<file path="src/rtl/shifter_pkg.sv">
// Shared types and helpers for the iterative shifter and its one-position step.
package shifter_pkg;

  typedef enum logic [1:0] {
    IDLE  = 2'd0,
    SHIFT = 2'd1,
    DONE  = 2'd2
  } state_t;

  localparam logic DIR_LEFT  = 1'b0;
  localparam logic DIR_RIGHT = 1'b1;

  // Shift amounts of WIDTH or more all produce a fully vacated word.
  function automatic int clamp_shamt(input int shamt, input int width);
    return (shamt > width) ? width : shamt;
  endfunction

endpackage

</file>
<file path="src/rtl/shift_step.sv">
// Combinational single-position shifter: moves data one bit toward MSB or LSB,
// inserting fill at the vacated end.
module shift_step
  import shifter_pkg::*;
#(
  parameter int WIDTH = 6
) (
  input  logic [WIDTH-1:0] data,
  input  logic             dir,
  input  logic             fill,
  output logic [WIDTH-1:0] next_data
);

  always_comb begin
    if (dir == DIR_RIGHT) begin
      next_data = {fill, data[WIDTH-1:1]};
    end else begin
      next_data = {data[WIDTH-2:0], fill};
    end
  end

endmodule

</file>
<file path="src/rtl/iter_shifter.sv">
// Handshaked shifter that moves the operand one bit per clock through a single step.
// Define ITER_SHIFTER_ARITH_EN to add in_arith (sign-filling right shifts).
module iter_shifter
  import shifter_pkg::*;
#(
  parameter int WIDTH   = 6,
  parameter int SHAMT_W = 3
) (
  input  logic               clk,
  input  logic               rst_n,
  input  logic               in_valid,
  output logic               in_ready,
  input  logic [WIDTH-1:0]   in_data,
  input  logic [SHAMT_W-1:0] in_shamt,
  input  logic               in_dir,
`ifdef ITER_SHIFTER_ARITH_EN
  input  logic               in_arith,
`endif
  output logic               out_valid,
  input  logic               out_ready,
  output logic [WIDTH-1:0]   out_data
);

  state_t             state_reg, state_next;
  logic [WIDTH-1:0]   data_reg, data_next;
  logic [SHAMT_W-1:0] count_reg, count_next;
  logic               dir_reg, dir_next;
  logic [SHAMT_W-1:0] clamped_shamt;
  logic [WIDTH-1:0]   stepped_data;
  logic               fill_bit;

  assign clamped_shamt = SHAMT_W'(clamp_shamt(int'(in_shamt), WIDTH));

`ifdef ITER_SHIFTER_ARITH_EN
  // Only the sign to replicate is kept; it is zero unless the shift is arithmetic.
  logic sign_fill_reg, sign_fill_next;

  assign fill_bit = (dir_reg == DIR_RIGHT) & sign_fill_reg;

  always_ff @(posedge clk or negedge rst_n) begin
    if (!rst_n) begin
      sign_fill_reg <= 1'b0;
    end else begin
      sign_fill_reg <= sign_fill_next;
    end
  end

  always_comb begin
    sign_fill_next = sign_fill_reg;
    if (state_reg == IDLE && in_valid) begin
      sign_fill_next = in_arith & in_data[WIDTH-1];
    end
  end
`else
  assign fill_bit = 1'b0;
`endif

  shift_step #(
    .WIDTH (WIDTH)
  ) u_step (
    .data      (data_reg),
    .dir       (dir_reg),
    .fill      (fill_bit),
    .next_data (stepped_data)
  );

  always_ff @(posedge clk or negedge rst_n) begin
    if (!rst_n) begin
      state_reg <= IDLE;
      data_reg  <= '0;
      count_reg <= '0;
      dir_reg   <= DIR_LEFT;
    end else begin
      state_reg <= state_next;
      data_reg  <= data_next;
      count_reg <= count_next;
      dir_reg   <= dir_next;
    end
  end

  always_comb begin
    state_next = state_reg;
    data_next  = data_reg;
    count_next = count_reg;
    dir_next   = dir_reg;
    case (state_reg)
      IDLE: begin
        if (in_valid) begin
          data_next  = in_data;
          dir_next   = in_dir;
          count_next = clamped_shamt;
          state_next = (clamped_shamt == '0) ? DONE : SHIFT;
        end
      end
      SHIFT: begin
        data_next  = stepped_data;
        count_next = count_reg - 1'b1;
        if (count_reg == SHAMT_W'(1)) begin
          state_next = DONE;
        end
      end
      DONE: begin
        // Returning to IDLE first keeps a new operand out of the output-handshake cycle.
        if (out_ready) begin
          state_next = IDLE;
        end
      end
      default: state_next = IDLE;
    endcase
  end

  assign in_ready  = (state_reg == IDLE);
  assign out_valid = (state_reg == DONE);
  assign out_data  = data_reg;

endmodule

</file>
<file path="config.mk">
export PLATFORM = ihp-sg13g2
export DESIGN_NAME = iter_shifter
export DESIGN_NICKNAME = d
export VERILOG_FILES = /design/src/rtl/shifter_pkg.sv /design/src/rtl/shift_step.sv /design/src/rtl/iter_shifter.sv
export SDC_FILE = /design/constraint.sdc
export NUM_CORES = 1
export LEC_CHECK = 0
export BUFFER_PORTS_ARGS = -buffer_cell sg13g2_buf_2
export CAP_MARGIN = 20
export CORE_AREA = 18 18 81 84
export CTS_CLUSTER_SIZE = 4
export DETAILED_ROUTE_END_ITERATION = 7
export DIE_AREA = 0 0 99 102
export SYNTH_ARGS = -nofsm -noshare
export SYNTH_HDL_FRONTEND = slang
export SYNTH_SLANG_ARGS = --single-unit
</file>
<file path="constraint.sdc">
create_clock -name clk -period 0.88 [get_ports clk]
set_clock_uncertainty 0.05 [all_clocks]
set_input_delay 0.22 -clock clk [delete_from_list [all_inputs] [get_ports clk]]
set_output_delay 0.22 -clock clk [all_outputs]
set_load 0.02 [all_outputs]
</file>
<file path="ihp-sg13g2_excerpts/config.mk">
# From ihp-sg13g2/config.mk (excerpt)
# The design's config.mk overrides what is set with ?=.
export DONT_USE_CELLS += \
sg13g2_lgcp_1 \
sg13g2_sighold \
sg13g2_slgcp_1 \
sg13g2_dfrbp_2
export IO_PLACER_V ?= Metal2
export IO_PLACER_H ?= Metal3
export CORE_MARGIN ?= 17.5
export PLACE_DENSITY ?= 0.65
export MIN_ROUTING_LAYER    ?= Metal2
export MAX_ROUTING_LAYER    ?= Metal5
</file>
<file path="ihp-sg13g2_excerpts/tech.lef">
# From ihp-sg13g2/lef/sg13g2_tech.lef (excerpt)
LAYER Metal1
  TYPE ROUTING ;
  DIRECTION HORIZONTAL ;
  PITCH 0.42 ;
  WIDTH 0.16 ;
END Metal1
LAYER Metal2
  TYPE ROUTING ;
  DIRECTION VERTICAL ;
  PITCH 0.48 ;
  WIDTH 0.20 ;
END Metal2
LAYER Metal3
  TYPE ROUTING ;
  DIRECTION HORIZONTAL ;
  PITCH 0.42 ;
  WIDTH 0.20 ;
END Metal3
LAYER Metal4
  TYPE ROUTING ;
  DIRECTION VERTICAL ;
  PITCH 0.48 ;
  WIDTH 0.20 ;
END Metal4
LAYER Metal5
  TYPE ROUTING ;
  DIRECTION HORIZONTAL ;
  PITCH 0.42 ;
  WIDTH 0.20 ;
END Metal5
# From ihp-sg13g2/lef/sg13g2_stdcell.lef (excerpt)
SITE CoreSite
  CLASS CORE ;
  SIZE 0.48 BY 3.78 ;
END CoreSite
</file>
<file path="ihp-sg13g2_excerpts/setRC.tcl">
# From ihp-sg13g2/setRC.tcl (excerpt)
# kohm/um and pF/um, for estimates until the routed wires are extracted.
set_layer_rc -layer Metal2 -resistance 2.53519E-03 -capacitance 1.69121E-04
set_layer_rc -layer Metal3 -resistance 1.54329E-03 -capacitance 1.82832E-04
set_layer_rc -layer Metal4 -resistance 6.31424E-04 -capacitance 1.66454E-04
set_layer_rc -layer Metal5 -resistance 6.84051E-04 -capacitance 8.57431E-05
set_wire_rc -signal -resistance 2.07259E-03 -capacitance 1.73072E-04
set_wire_rc -clock -resistance 2.48603E-03 -capacitance 1.44812E-04
</file>
<file path="ihp-sg13g2_excerpts/cells.lib">
/* Parts of the Liberty data used for synthesis and timing (excerpt, values as in the source). It
   holds, for a selection of cell families, the type with the most total area after synthesis of run
   1. It also covers part of the worst setup path after synthesis of run 1. Delay tables are given
   for some arcs of that path. Everything else is left out. */
/* ihp-sg13g2/lib/sg13g2_stdcell_typ_1p20V_25C.lib */
library (sg13g2_stdcell_typ_1p20V_25C) {
  delay_model : table_lookup;
  capacitive_load_unit (1,pf);
  leakage_power_unit : "1pW";
  time_unit : "1ns";
  voltage_unit : "1V";
  input_threshold_pct_fall : 50;
  input_threshold_pct_rise : 50;
  nom_temperature : 25;
  nom_voltage : 1.2;
  output_threshold_pct_fall : 50;
  output_threshold_pct_rise : 50;
  slew_lower_threshold_pct_fall : 20;
  slew_lower_threshold_pct_rise : 20;
  slew_upper_threshold_pct_fall : 80;
  slew_upper_threshold_pct_rise : 80;
  operating_conditions (sg13g2_stdcell_typ_1p20V_25C) {
    process : 1;
    temperature : 25;
    voltage : 1.2;
  }
  lu_table_template (TIMING_DELAY_7x7ds1) {
    variable_1 : input_net_transition;
    variable_2 : total_output_net_capacitance;
  }
  cell (sg13g2_a22oi_1) {
    area : 10.8486;
    cell_leakage_power : 138.865;
    pin (Y) {
      direction : "output";
      function : "!((A1*A2)+(B1*B2))";
    }
    pin (A1) {
      direction : "input";
      capacitance : 0.00310361;
    }
    pin (A2) {
      direction : "input";
      capacitance : 0.00309569;
    }
    pin (B1) {
      direction : "input";
      capacitance : 0.00303787;
    }
    pin (B2) {
      direction : "input";
      capacitance : 0.00301539;
    }
  }
  cell (sg13g2_buf_2) {
    area : 9.072;
    pin (X) {
      direction : "output";
      function : "A";
      timing () {
        related_pin : "A";
        timing_sense : positive_unate;
        timing_type : combinational;
        cell_rise (TIMING_DELAY_7x7ds1) {
          index_1 ("0.0186, 0.0966, 0.174, 0.3294, 0.6408, 1.263, 2.5074");
          index_2 ("0.001, 0.0468, 0.078, 0.1296, 0.216, 0.36, 0.6");
          values ( \
            "0.0560683, 0.126202, 0.169967, 0.241918, 0.362315, 0.562233, 0.895548", \
            "0.0935084, 0.164723, 0.20844, 0.280341, 0.400506, 0.601202, 0.934418", \
            "0.117733, 0.190429, 0.234213, 0.306203, 0.42641, 0.626761, 0.960431", \
            "0.152792, 0.229717, 0.272788, 0.344359, 0.46425, 0.664215, 0.997503", \
            "0.200937, 0.287749, 0.330368, 0.401223, 0.520785, 0.719891, 1.05289", \
            "0.26609, 0.368462, 0.411913, 0.48229, 0.601108, 0.800279, 1.13212", \
            "0.354724, 0.48041, 0.528316, 0.600564, 0.719995, 0.917843, 1.24889" \
          );
        }
      }
    }
    pin (A) {
      direction : "input";
      capacitance : 0.00261926;
    }
  }
  cell (sg13g2_dfrbpq_1) {
    area : 48.9888;
    cell_leakage_power : 510.516;
    pin (Q) {
      direction : "output";
      function : "IQ";
      timing () {
        related_pin : "CLK";
        timing_sense : non_unate;
        timing_type : rising_edge;
        cell_rise (TIMING_DELAY_7x7ds1) {
          index_1 ("0.0186, 0.0966, 0.174, 0.3294, 0.6408, 1.263, 2.5074");
          index_2 ("0.001, 0.0234, 0.039, 0.0648, 0.108, 0.18, 0.3");
          values ( \
            "0.156312, 0.221556, 0.264872, 0.336742, 0.456284, 0.655461, 0.98727", \
            "0.193883, 0.259702, 0.303134, 0.374646, 0.494267, 0.693571, 1.02603", \
            "0.219552, 0.28525, 0.328671, 0.400172, 0.519756, 0.718981, 1.05283", \
            "0.258003, 0.323679, 0.367198, 0.438686, 0.558207, 0.75734, 1.0894", \
            "0.313349, 0.378983, 0.422406, 0.494019, 0.613563, 0.812697, 1.14462", \
            "0.389671, 0.455303, 0.498808, 0.570266, 0.689911, 0.889149, 1.22102", \
            "0.492522, 0.55849, 0.601935, 0.673454, 0.793027, 0.992345, 1.32417" \
          );
        }
      }
    }
    pin (CLK) {
      direction : "input";
      capacitance : 0.00276968;
    }
    pin (D) {
      direction : "input";
      capacitance : 0.00141962;
    }
    pin (RESET_B) {
      direction : "input";
      capacitance : 0.00508666;
    }
    ff (IQ,IQN) {
      clear : "RESET_B'";
      clocked_on : "CLK";
      next_state : "D";
    }
  }
  cell (sg13g2_mux2_1) {
    area : 18.144;
    cell_leakage_power : 246.339;
    pin (X) {
      direction : "output";
      function : "(!S*A0)+(S*A1)";
    }
    pin (A0) {
      direction : "input";
      capacitance : 0.00278055;
    }
    pin (A1) {
      direction : "input";
      capacitance : 0.00288461;
    }
    pin (S) {
      direction : "input";
      capacitance : 0.00505031;
    }
  }
  cell (sg13g2_nor2b_1) {
    area : 9.072;
    pin (Y) {
      direction : "output";
      function : "!(A+!B_N)";
      timing () {
        related_pin : "B_N";
        timing_sense : positive_unate;
        timing_type : combinational;
        cell_rise (TIMING_DELAY_7x7ds1) {
          index_1 ("0.0186, 0.0966, 0.174, 0.3294, 0.6408, 1.263, 2.5074");
          index_2 ("0.001, 0.0234, 0.039, 0.0648, 0.108, 0.18, 0.3");
          values ( \
            "0.0718906, 0.203199, 0.292994, 0.441362, 0.689935, 1.10338, 1.79305", \
            "0.105429, 0.236985, 0.327056, 0.475574, 0.724119, 1.13847, 1.82787", \
            "0.126989, 0.258726, 0.348764, 0.49739, 0.746092, 1.15988, 1.85035", \
            "0.15766, 0.290193, 0.380441, 0.529099, 0.777586, 1.19165, 1.88131", \
            "0.199678, 0.335331, 0.425212, 0.574097, 0.822785, 1.23694, 1.92687", \
            "0.257633, 0.399417, 0.489182, 0.638048, 0.887326, 1.3009, 1.99071", \
            "0.33249, 0.488753, 0.578974, 0.728364, 0.977157, 1.39116, 2.08124" \
          );
        }
      }
    }
    pin (A) {
      direction : "input";
      capacitance : 0.00292348;
    }
    pin (B_N) {
      direction : "input";
      capacitance : 0.00226593;
    }
  }
  cell (sg13g2_o21ai_1) {
    area : 9.072;
    cell_leakage_power : 126.64;
    pin (Y) {
      direction : "output";
      function : "!((A1+A2)*B1)";
    }
    pin (A1) {
      direction : "input";
      capacitance : 0.00337155;
    }
    pin (A2) {
      direction : "input";
      capacitance : 0.0033406;
    }
    pin (B1) {
      direction : "input";
      capacitance : 0.00320963;
    }
  }
}
</file>
Word-level counts from Yosys, hierarchy flattened
Index checks and enable logic that the tools add are counted.
Widths: inputs -> output; s select.
{ "totals": {"elab_cells": 29, "memories": 0, "ff_bits": 12, "ramBits": 0, "inputBits": 14, "output_inout_bits": 8, "latch_bits": 0, "rom_bits": 0} }
{ "op_classes": {"order_cmp": 1, "div": 0, "multipliers": 0, "eq_ne": 6, "add_sub_neg": 1, "bitwise_logic": 0, "shifts": 0, "n_reduce_logical": 6, "mux": 11} }
{ "op_table": {"columns": ["cell", "n"], "rows": [
  ["$mux 6", 2],
  ["$pmux 6 s2", 1],
  ["$mux 2", 4],
  ["$mux 3", 2],
  ["$pmux 2 s3", 1],
  ["$pmux 3 s2", 1],
  ["$ne 2x2->1 const B", 2],
  ["$reduce_and 2->1", 2],
  ["$eq 3x1->1 const B", 1],
  ["$gt 3x3->1 const B", 1],
  ["$logic_not 3->1", 1],
  ["$reduce_and 3->1", 1],
  ["$sub 3x1->3 const B", 1],
  ["$eq 2x1->1 const B", 1],
  ["$eq 2x2->1 const B", 1],
  ["$logic_not 2->1", 1],
  ["$ne 2x1->1 const B", 1],
  ["$reduce_bool 2->1", 1]
]} }

Logic depth before layout (Yosys ltp)
Gate-level depths: netlist of run 1.
{ "depth": {"ltp_word": 6, "ltp_mapped": 5, "ltp_nobuf": 3} }

Hierarchy
From an unflattened synthesis of run 1, not the netlist that was laid out.
{ "unflattened": {"cells_unflattened": 83, "hier_area_um2": 1333.2} }
{ "modules_own_cells": {"columns": ["module", "cells_each", "instances", "seq_area_each_um2", "area_per_inst_um2"], "rows": [
  ["iter_shifter", 76, 1, 587.9, 1200.8],
  ["shift_step", 7, 1, 0.0, 132.5]
]} }

Worst setup path after synthesis of run 1
Ideal clock, no wire load.
{ "synth_path": {"path_type": "register -> output", "from": "register state_reg[1]", "to": "output out_valid", "arrival_time_ps": 563, "required_time_ps": 610, "path_slack_ps": 47, "path_buffers": 2, "stages_incl_launch_ff": 4, "cell_sequence": "dfrbpq_1 -> buf_8 -> buf_2 -> nor2b_1"} }
{ "synth_via": {"elab_chain_len": 1} }
{ "synth_rtl": {"columns": ["element", "line_no", "text"], "rows": [
  ["start: declaration", "iter_shifter.sv:24", "state_t state_reg, state_next;"],
  ["start signal: assignment", "iter_shifter.sv:74", "state_reg <= state_next;"],
  ["$eq 2x2->1", "iter_shifter.sv:113", "assign out_valid = (state_reg == DONE);"],
  ["end: declaration", "iter_shifter.sv:19", "output logic out_valid,"]
]} }
Every way passes these cells.

Worst setup path after layout of run 1
Ends and elaborated chain as after synthesis.

Cells and area after synthesis of run 1, for the excerpt's cell types
{ "synth_cell_usage": {"columns": ["cell_type", "n", "area_um2"], "rows": [
  ["dfrbpq_1", 12, 587.9],
  ["a22oi_1", 15, 162.7],
  ["mux2_1", 5, 90.7],
  ["o21ai_1", 10, 90.7],
  ["nor2b_1", 2, 18.1],
  ["buf_2", 1, 9.1],
  ["other types (19)", 33, 350.2],
  ["all cells", 78, 1309.4]
]} }

Slew, load and delay along the worst setup path after synthesis of run 1
Ideal clock, no wire load.
{ "synth_launch": {"path_type": "register -> output", "launch_clk_at_ns": 0.0000} }
{ "synth_arcs": {"columns": ["cell_type", "arc", "edges", "in_slew_ns", "load_cap_pF", "arc_delay_ns", "t_out_ns"], "rows": [
  ["dfrbpq_1", "CLK->Q", "rise->rise", 0.0000, 0.0087, 0.1698, 0.1698],
  ["buf_8", "A->X", "rise->rise", 0.0467, 0.0317, 0.0816, 0.2514],
  ["buf_2", "A->X", "rise->rise", 0.0304, 0.0296, 0.1057, 0.3571],
  ["nor2b_1", "B_N->Y", "rise->rise", 0.0710, 0.0200, 0.2059, 0.5630]
]} }
{ "synth_capture": {"arrival_time_ns": 0.5630, "required_time_ns": 0.6100, "path_slack_ns": 0.0470} }

==> results of run 1 <==
==> power by group <==
group / switching (uW) / internal (uW)
clock: 104 / 68.2
sequential: 228 / 1100
combinational: 538 / 626
==> Yosys cell counts, drive strengths merged <==
master,instances,area [um2]
a22oi,15,163
dfrbpq,12,588
o21ai,10,90.7
buf,5,78.0
mux2,5,90.7
nand2,5,36.3
nor2b,4,43.5
inv,3,23.6
nand2b,3,27.2
nand3,3,27.2
nand4,3,32.7
a21oi,2,18.1
and2,2,18.1
nor3,2,25.4
and3,1,12.7
nor2,1,7.26
or3,1,12.7
or4,1,14.5
==> how the worst min path moves through the flow <==
stage,startpoint,to,slack [ns],cells past startpoint
3_5_place_dp,out_data[0],out_data[0],0.32,2
2_1_floorplan,rst_n,count_reg[0],0.27,0
5_1_grt,in_dir,dir_reg,0.18,2
4_1_cts,in_dir,dir_reg,0.19,2
6_report,in_dir,dir_reg,0.19,2
3_3_place_gp,out_data[5],out_data[5],0.32,2
==> cell families after synthesis <==
| family | share of synthesized area [%] |
|---|---|
| DFF | 44.9 |
| buffers and inverters | 7.76 |
| AOI/OAI and AO/OA | 20.7 |
| and+or+nand+nor | 19.7 |
| muxes | 6.93 |
==> worst max-delay path, stage by stage, from the launching register on <==
cell,delay [ns]
sg13g2_dfrbpq_2,0.22
sg13g2_nor2b_2,0.11
sg13g2_buf_2,0.10
==> metrics by stage <==
stage          hold WS [ns]  setup TNS (ns)  power [uW]  setup slack (ns)
3_5_place_dp          0.320         -0.0181        2310          -0.00819
3_3_place_gp          0.317               0        2260           0.00738
6_report              0.191               0        2670            0.0148
5_1_grt               0.184          -0.157        2850           -0.0376
2_1_floorplan         0.267               0        2010            0.0470
4_1_cts               0.190               0        2570           0.00837
==> final cells by class <==
class	count	area (um2)	share of cell area [%]
Timing Repair Buffer	39	406	24.1
Multi-Input combinational cell	58	635	37.7
Sequential cell	12	591	35.1
Inverter	3	23.6	1.40
Clock buffer	3	27.2	1.62
==> layer usage <==
metal / vias up / wire (um) / global-route usage (%)
Metal3: 10 / 1280 / 6.65
Metal5: - / 10 / 0
Metal2: 295 / 1570 / 11.3
Metal4: 2 / 20 / 0
Metal1: 380 / - / -
==> repair_timing <==
action,in CTS,in global routing
setup buffers,5,2
endpoints found under the setup margin,5,10
pin swaps,0,5
resized for setup,2,6
==> reports/results.ini, run 1 <==
[timing]
finalHoldViolations=0
rsz0062_at_grt=yes
worst_slew_pin_slew_ns=0.167
report.final.slew_viol_count=0
drv_fanout=0
final_min_period_over_clock_period_pct=98.3
final_period_minus_worst_setup_slack_ns=0.865
timing.fmax_mhz=1160
timing.slew.headroom_pct=93.3
report.final.setup_viol=0

[placement]
place.detailed.instances=105
port_buffer_count=21
routability_congestion=0.492
postPlaceCellArea_um2=1540
place_hpwl_um=2210

[worst_setup_path]
path_class=reg -> out
worst_r2r_path_cells=4
critical_path_launch_point_type=flip-flop
timing.rr.end=out_data[4]
r2r_setup_slack_ns=0.04
timing.critical_path.fanout_max=6
timing.critical_path.from=state_reg[1]
critPathCaptureType=primary output
cp_data_required_time_ns=0.61
worst_path_arrival_time_ns=0.60
worstReg2RegStart=state_reg[0]
cp-endpoint=out_valid

[routing]
routed_wl_um=2880
via_per_inst=5.97
ant_nets=0
detail_route.drc_violations=0
drtIter0Drc=54
wl_cell_um=25.1
drt_pass1_iterations=4
vias=687

[run]
maxCapViolCount=0

[die]
tapcell.inserted=0
top_level_ports=22
die_outline_area_um2=10100
floorplan.rows=17
coreArea_um2=4010
fp.dieW_um=99
chipHeight_um=102
start_util_pct=32.7

[cells_and_area]
syn2layout_area_growth_pct=28.5
largest_register_ff_count=6
layout_common_cells=sg13g2_buf_2 (26), sg13g2_a22oi_1 (15), sg13g2_buf_1 (11)
drive_gt1_share_pct=35.7
insertedDiodeCount=0
final_cell_count_no_fill=115
layout.cells.most_common=sg13g2_buf_2
nNetsFinal=131
final_core_util_pct=42.0
finish.instance_area_um2=1680
final.fill_count=279

[cts]
tritoncts=done
cts_htree_levels=1
cts_buffer_depth=2
cts_inserted_buffers=3
cts.hold.buffers_added=0
clk-insertion-delay-late_ns=0.16
clkSinkCount=12
cts_root_cell=sg13g2_buf_2
cts.clk_slew.worst_paths_ns=0.06

[synth]
mappedNetlistNets=92
postSynthRegisterBits=12
ys_seq_area_share_pct=44.9
synthesis.area_per_instance_um2=16.8
syn-instance-count=78
ys_warn_count=1
netlist_area_um2=1310
post_synth_num_cell_types=25

[grt]
grt_antenna_before_repair=0
grt_pass1_wl_um=4830
via_count_of_the_first_global_routing_pass=744
grt_util_all_layers_pct=4.38
grt_start_max_net_pins=9
grt.overflow.total=0

[pwr]
peakVddDrop_uv=11200
power_density_nw_per_um2=1580
leakagePower_uw=0.150

[status]
run_status=finished clean

[hold_path]
holdCritPathClass=in -> reg

(Power assumes the default switching activity.)
==> run 2: changes to the inputs <==
--- a/config.mk
+++ b/config.mk
@@ -5,12 +5,11 @@
 export SDC_FILE = /design/constraint.sdc
 export NUM_CORES = 1
 export LEC_CHECK = 0
-export BUFFER_PORTS_ARGS = -buffer_cell sg13g2_buf_2
-export CAP_MARGIN = 20
 export CORE_AREA = 18 18 81 84
 export CTS_CLUSTER_SIZE = 4
 export DETAILED_ROUTE_END_ITERATION = 7
 export DIE_AREA = 0 0 99 102
+export DONT_BUFFER_PORTS = 1
 export SYNTH_ARGS = -nofsm -noshare
 export SYNTH_HDL_FRONTEND = slang
 export SYNTH_SLANG_ARGS = --single-unit
==> constraint.sdc (replaced) <==
create_clock -name clk -period 0.88 [get_ports clk]
set_clock_uncertainty 0.05 [all_clocks]
set_input_delay 0.22 -clock clk [delete_from_list [all_inputs] [get_ports clk]]
set_output_delay 0.22 -clock clk [all_outputs]
set_load 0.1 [all_outputs]
==> reports/results.ini, run 2 (same netlist as run 1, synthesis figures left out) <==
[pwr]
leakagePower_uw=0.161  ; +7.6%
power_density_nw_per_um2=2020  ; +28%
peakVddDrop_uv=13300  ; +18%

[cts]
cts_root_cell=sg13g2_buf_2
cts_htree_levels=1  ; unchanged
tritoncts=done
clkSinkCount=12  ; unchanged
cts.hold.buffers_added=0  ; unchanged
cts.clk_slew.worst_paths_ns=0.08  ; +0.02 ns
cts_buffer_depth=2  ; unchanged
cts_inserted_buffers=3  ; unchanged
clk-insertion-delay-late_ns=0.17  ; about the same

[die]
top_level_ports=22  ; unchanged
tapcell.inserted=0  ; unchanged
chipHeight_um=102  ; unchanged
floorplan.rows=17  ; unchanged
fp.dieW_um=99  ; unchanged
coreArea_um2=4010  ; unchanged
start_util_pct=32.7  ; unchanged
die_outline_area_um2=10100  ; unchanged

[timing]
worst_slew_pin_slew_ns=0.177  ; +0.0104 ns
finalHoldViolations=0  ; unchanged
timing.fmax_mhz=1080  ; -6.8%
rsz0062_at_grt=yes
report.final.setup_viol=11  ; +11
timing.slew.headroom_pct=92.9  ; -0.41 points
report.final.slew_viol_count=0  ; unchanged
drv_fanout=0  ; unchanged
final_period_minus_worst_setup_slack_ns=0.929  ; +0.0634 ns
fin_ws_ns=-0.0486  ; -0.0634 ns
final_min_period_over_clock_period_pct=106  ; +7.2 points

[routing]
routed_wl_um=2910  ; +0.94%
detail_route.drc_violations=0  ; unchanged
vias=698  ; +1.6%
via_per_inst=7.12  ; +19%
wl_metal3_um=1040  ; -19%
drtIter0Drc=55  ; +1.9%
wl_cell_um=29.7  ; +18%
wl_metal4_um=158  ; +690%
ant_nets=0  ; unchanged
drt_pass1_iterations=4  ; unchanged
wl_metal2_um=1710  ; +8.7%

[cells_and_area]
layout_common_cells=sg13g2_a22oi_1 (15), sg13g2_o21ai_1 (10), sg13g2_buf_8 (10)
largest_register_ff_count=6  ; unchanged
layout.cells.most_common=sg13g2_a22oi_1
drive_gt1_share_pct=34.7  ; -0.96 points
insertedDiodeCount=0  ; unchanged
final_core_util_pct=40.5  ; -1.4 points
syn2layout_area_growth_pct=24.1
nNetsFinal=113  ; -14%
final_cell_count_no_fill=98  ; -15%

[run]
maxCapViolCount=0  ; unchanged

[worst_setup_path]
timing.critical_path.fanout_max=4  ; -2
critical_path_launch_point_type=flip-flop
cp_common_cell=sg13g2_buf_2
path_class=reg -> reg
timing.critical_path.from=state_reg[1]
critPathCaptureType=flip-flop
worst_path_arrival_time_ns=0.93  ; +0.33 ns
worstReg2RegStart=state_reg[1]
crit_path_cell_trace=buf_2 > buf_8 > nor2b_2 > buf_2 > a22oi_1 > o21ai_1
cp_data_required_time_ns=0.88  ; +0.27 ns
critPathSlowestCell=sg13g2_dfrbpq_2
largest_stage_delay_worst_path_ns=0.22  ; about the same

[grt]
grt_pass1_wl_um=4730  ; -2.1%
via_count_of_the_first_global_routing_pass=701  ; -5.8%
grt_start_max_net_pins=13  ; +4
grt_antenna_before_repair=0  ; unchanged
grt_util_all_layers_pct=4.27  ; -0.11 points
grt.overflow.total=0  ; unchanged

[placement]
routability_congestion=0.456  ; -7.3%
place.detailed.instances=89  ; -15%
place_hpwl_um=2110  ; -4.7%
port_buffer_count=0  ; -100%
place_ws_ns=0.0525  ; +0.0607 ns

[hold_path]
holdCritPathClass=in -> async

[status]
run_status=complete, but fails checks
violations_in_the_final_reports=setup timing

==> run 2: changes by cell type in the layout (fill, tap and decap cells not counted) <==
cell / delta
sg13g2_buf_1: -4
sg13g2_nand2_2: -1
sg13g2_nand2_1: +1
sg13g2_nor2_1: -1
sg13g2_dfrbpq_1: -6
sg13g2_dfrbpq_2: +6
sg13g2_buf_2: -19
sg13g2_nor2_2: +1
sg13g2_buf_8: +5
sg13g2_buf_4: +1
==> run 2: cell type report <==
cell class,count,area (um2)
Clock buffer,4,34.5
Sequential cell,12,602
Multi-Input combinational cell,58,635
Fill cell,253,2380
Inverter,3,23.6
Timing Repair Buffer,21,330
==> run 2: path summary, 6_finish.rpt <==
kind	cells past startpoint	slack (ns)	endpoint
max	6	-0.05	state_reg[1]
min	0	0.09	out_data[5]
max reg2reg	6	-0.05	state_reg[1]
min reg2reg	2	0.33	out_data[0]
max in group asynchronous	0	0.66	dir_reg
min in group clk	1	0.12	dir_reg
==> run 2: through the flow <==
step	power, uW	TNS, ns	hold WS (ns)	area, um2
after floorplan	2580	-0.133	0.267	1380
after global placement	2760	0	0.275	1420
after detailed placement	2790	0	0.273	1420
after CTS	3090	-0.0581	0.0817	1520
after global routing	3470	-1.17	0.0710	1630
final	3290	-0.304	0.0853	1630
==> run 2: worst max-delay path: cells and delay by family (launching register included) <==
kind                   cells  cell delay [ns]
flip-flops                 1             0.22
buffers and inverters      3             0.29
AND/OR/NAND/NOR            1             0.09
AO/OA/AOI/OAI              2             0.16
==> run 2: layer usage <==
metal	vias to the layer above	track usage (%)	share of wire, %
Metal1	342	-	-
Metal2	327	12.4	59
Metal3	29	5.43	36
Metal5	-	0	0
Metal4	0	0	5.4
==> run 2: report_power, final <==
part           internal (uW)  switching, uW
clock network           81.2            121
registers               1120            241
logic                    758            969
total                   1960           1330
==> run 2: what timing repair did <==
item,4_1_cts,5_1_grt
setup buffers,4,1
pin swaps,0,3
setup endpoints to repair,7,18
resized for setup,7,13
==> run 3: changes to the inputs <==
--- a/config.mk
+++ b/config.mk
@@ -5,11 +5,12 @@
 export SDC_FILE = /design/constraint.sdc
 export NUM_CORES = 1
 export LEC_CHECK = 0
-export CORE_AREA = 18 18 81 84
+export CORE_AREA = 20 20 83 86
 export CTS_CLUSTER_SIZE = 4
 export DETAILED_ROUTE_END_ITERATION = 7
-export DIE_AREA = 0 0 99 102
+export DIE_AREA = 0 0 103 106
 export DONT_BUFFER_PORTS = 1
+export PLACE_DENSITY = 0.59
 export SYNTH_ARGS = -nofsm -noshare
 export SYNTH_HDL_FRONTEND = slang
 export SYNTH_SLANG_ARGS = --single-unit
==> reports/results.ini, run 3 (same netlist as run 1, synthesis figures left out) <==
[routing]
wl_cell_um=28.6  ; -3.7%
detail_route.drc_violations=0  ; unchanged
drtIter0Drc=49  ; -11%
routed_wl_um=2920  ; +0.24%
ant_nets=0  ; unchanged
drt_pass1_iterations=4  ; unchanged
vias=676  ; -3.2%
via_per_inst=6.63  ; -6.9%

[cells_and_area]
final_core_util_pct=43.6  ; +3.1 points
final.fill_count=235  ; -7.1%
final_cell_count_no_fill=102  ; +4.1%
nNetsFinal=117  ; +3.5%
largest_register_ff_count=6  ; unchanged
syn2layout_area_growth_pct=25.6
layout.cells.most_common=sg13g2_a22oi_1
layout_common_cells=sg13g2_a22oi_1 (15), sg13g2_buf_1 (11), sg13g2_o21ai_1 (10)
insertedDiodeCount=0  ; unchanged
drive_gt1_share_pct=33.3  ; -1.4 points

[worst_setup_path]
worst_path_arrival_time_ns=0.65  ; -0.28 ns
kind_of_cell_with_the_highest_combined_delay_on_the_critical_path=flip-flops
critPathSlowestCell=sg13g2_dfrbpq_2
path_class=reg -> out
timing.critical_path.fanout_max=4  ; unchanged
timing.rr.end=dir_reg
r2r_setup_slack_ns=-0.01  ; +0.04 ns
cp_data_required_time_ns=0.61  ; -0.27 ns
worstReg2RegStart=state_reg[1]
critPathCaptureType=primary output
timing.critical_path.buf_inv=1  ; -2
crit_path_cell_trace=nor2b_2 > buf_8
critical_path_launch_point_type=flip-flop
worst_r2r_path_cells=5  ; -1
largest_stage_delay_worst_path_ns=0.22  ; about the same

[cts]
cts_htree_levels=1  ; unchanged
tritoncts=done
clk-insertion-delay-late_ns=0.18  ; about the same
cts.hold.buffers_added=0  ; unchanged
clkSinkCount=12  ; unchanged
cts_root_cell=sg13g2_buf_2
cts_inserted_buffers=3  ; unchanged
cts.clk_slew.worst_paths_ns=0.08  ; about the same
cts_buffer_depth=2  ; unchanged

[placement]
place_hpwl_um=2110  ; -0.17%
place_ws_ns=0.0666  ; +0.0141 ns
routability_congestion=0.522  ; +14%
place.detailed.instances=90  ; +1.1%
port_buffer_count=0  ; unchanged

[pwr]
cell_int_power_uw=1970  ; +0.36%
power.switching_fraction_pct=40.4  ; -0.080 points
power.total_uw=3300  ; +0.23%
power.net_switching_uw=1330  ; about the same
leakagePower_uw=0.145  ; -9.8%
power.share.combinational_pct=52.6  ; about the same
peakVddDrop_uv=16200  ; +22%
power_density_nw_per_um2=2000  ; -0.99%
clkPwrFrac_pct=6.3  ; about the same
power_frac_seq_pct=41.1  ; -0.2 points

[grt]
grt_pass1_wl_um=4410  ; -6.7%
via_count_of_the_first_global_routing_pass=652  ; -7.0%
grt_antenna_before_repair=0  ; unchanged
grt_util_all_layers_pct=3.76  ; -0.51 points
grt.overflow.total=0  ; unchanged
grt_start_max_net_pins=13  ; unchanged

[die]
coreArea_um2=3770  ; -5.9%
fp.dieW_um=103  ; +4.0%
floorplan.rows=16  ; -1
top_level_ports=22  ; unchanged
die_outline_area_um2=10900  ; +8.1%
start_util_pct=34.7  ; +2.0 points
chipHeight_um=106  ; +3.9%
tapcell.inserted=0  ; unchanged

[timing]
final_period_minus_worst_setup_slack_ns=0.917  ; -0.0116 ns
timing.fmax_mhz=1090  ; +1.3%
finalHoldViolations=0  ; unchanged
report.final.setup_viol=2  ; -9
fin_ws_ns=-0.0370  ; +0.0116 ns
report.final.slew_viol_count=0  ; unchanged
rsz0062_at_grt=yes
final_min_period_over_clock_period_pct=104  ; -1.3 points
drv_fanout=0  ; unchanged
worst_slew_pin_slew_ns=0.171  ; -0.00639 ns
timing.slew.headroom_pct=93.2  ; +0.25 points
setup_tns_ns=-0.0451  ; +0.259 ns

[status]
violations_in_the_final_reports=setup timing
run_status=complete, but fails checks

[hold_path]
holdCritPathClass=in -> async

[run]
maxCapViolCount=0  ; unchanged

-- run 3: area by class of cell --
cell class	count	area, um2	share of cell area [%]
clock buffers	4	34.5	2.09
multi-input cells	58	635	38.6
repair buffers	25	350	21.3
inverters	3	23.6	1.43
flip-flops and latches	12	602	36.6
-- run 3: what timing repair did --
| item | CTS | global route |
|---|---|---|
| setup buffers | 4 | 4 |
| resized for setup | 8 | 10 |
| setup endpoints to repair | 8 | 16 |
-- run 3: how the worst max path moves through the flow --
stage	slack [ns]	depth (start not counted)	to	startpoint
after floorplan	-0.09	3	out_valid	state_reg[1]
after global routing	-0.09	2	out_valid	state_reg[1]
final	-0.04	2	out_valid	state_reg[1]
after global placement	0.07	4	count_reg[2]	state_reg[1]
after detailed placement	0.07	4	count_reg[2]	state_reg[1]
after CTS	-0.03	2	out_valid	state_reg[1]
-- run 3: power by group through the flow --
| stage | registers [uW] | clock network, uW | logic (uW) |
|---|---|---|---|
| 2_1_floorplan | 1650 | 0 | 932 |
| 3_3_place_gp | 1360 | 0 | 1430 |
| 3_5_place_dp | 1370 | 0 | 1440 |
| 4_1_cts | 1340 | 209 | 1560 |
| 5_1_grt | 1390 | 231 | 1840 |
| 6_report | 1350 | 207 | 1740 |
-- run 3: routing by layer --
metal	up-vias	part of all wire (%)	track usage [%]	wire (um)
Metal1	350	-	-	-
Metal2	307	49	9.43	1440
Metal3	19	48	6.09	1400
Metal4	0	2.7	0	79
Metal5	-	0	0	0
-- run 3: stage by stage --
step / instance area [um2] / hold WS [ns]
2_1_floorplan: 1380 / 0.267
3_3_place_gp: 1440 / 0.275
3_5_place_dp: 1440 / 0.275
4_1_cts: 1540 / 0.0871
5_1_grt: 1650 / 0.0698
6_report: 1650 / 0.0831
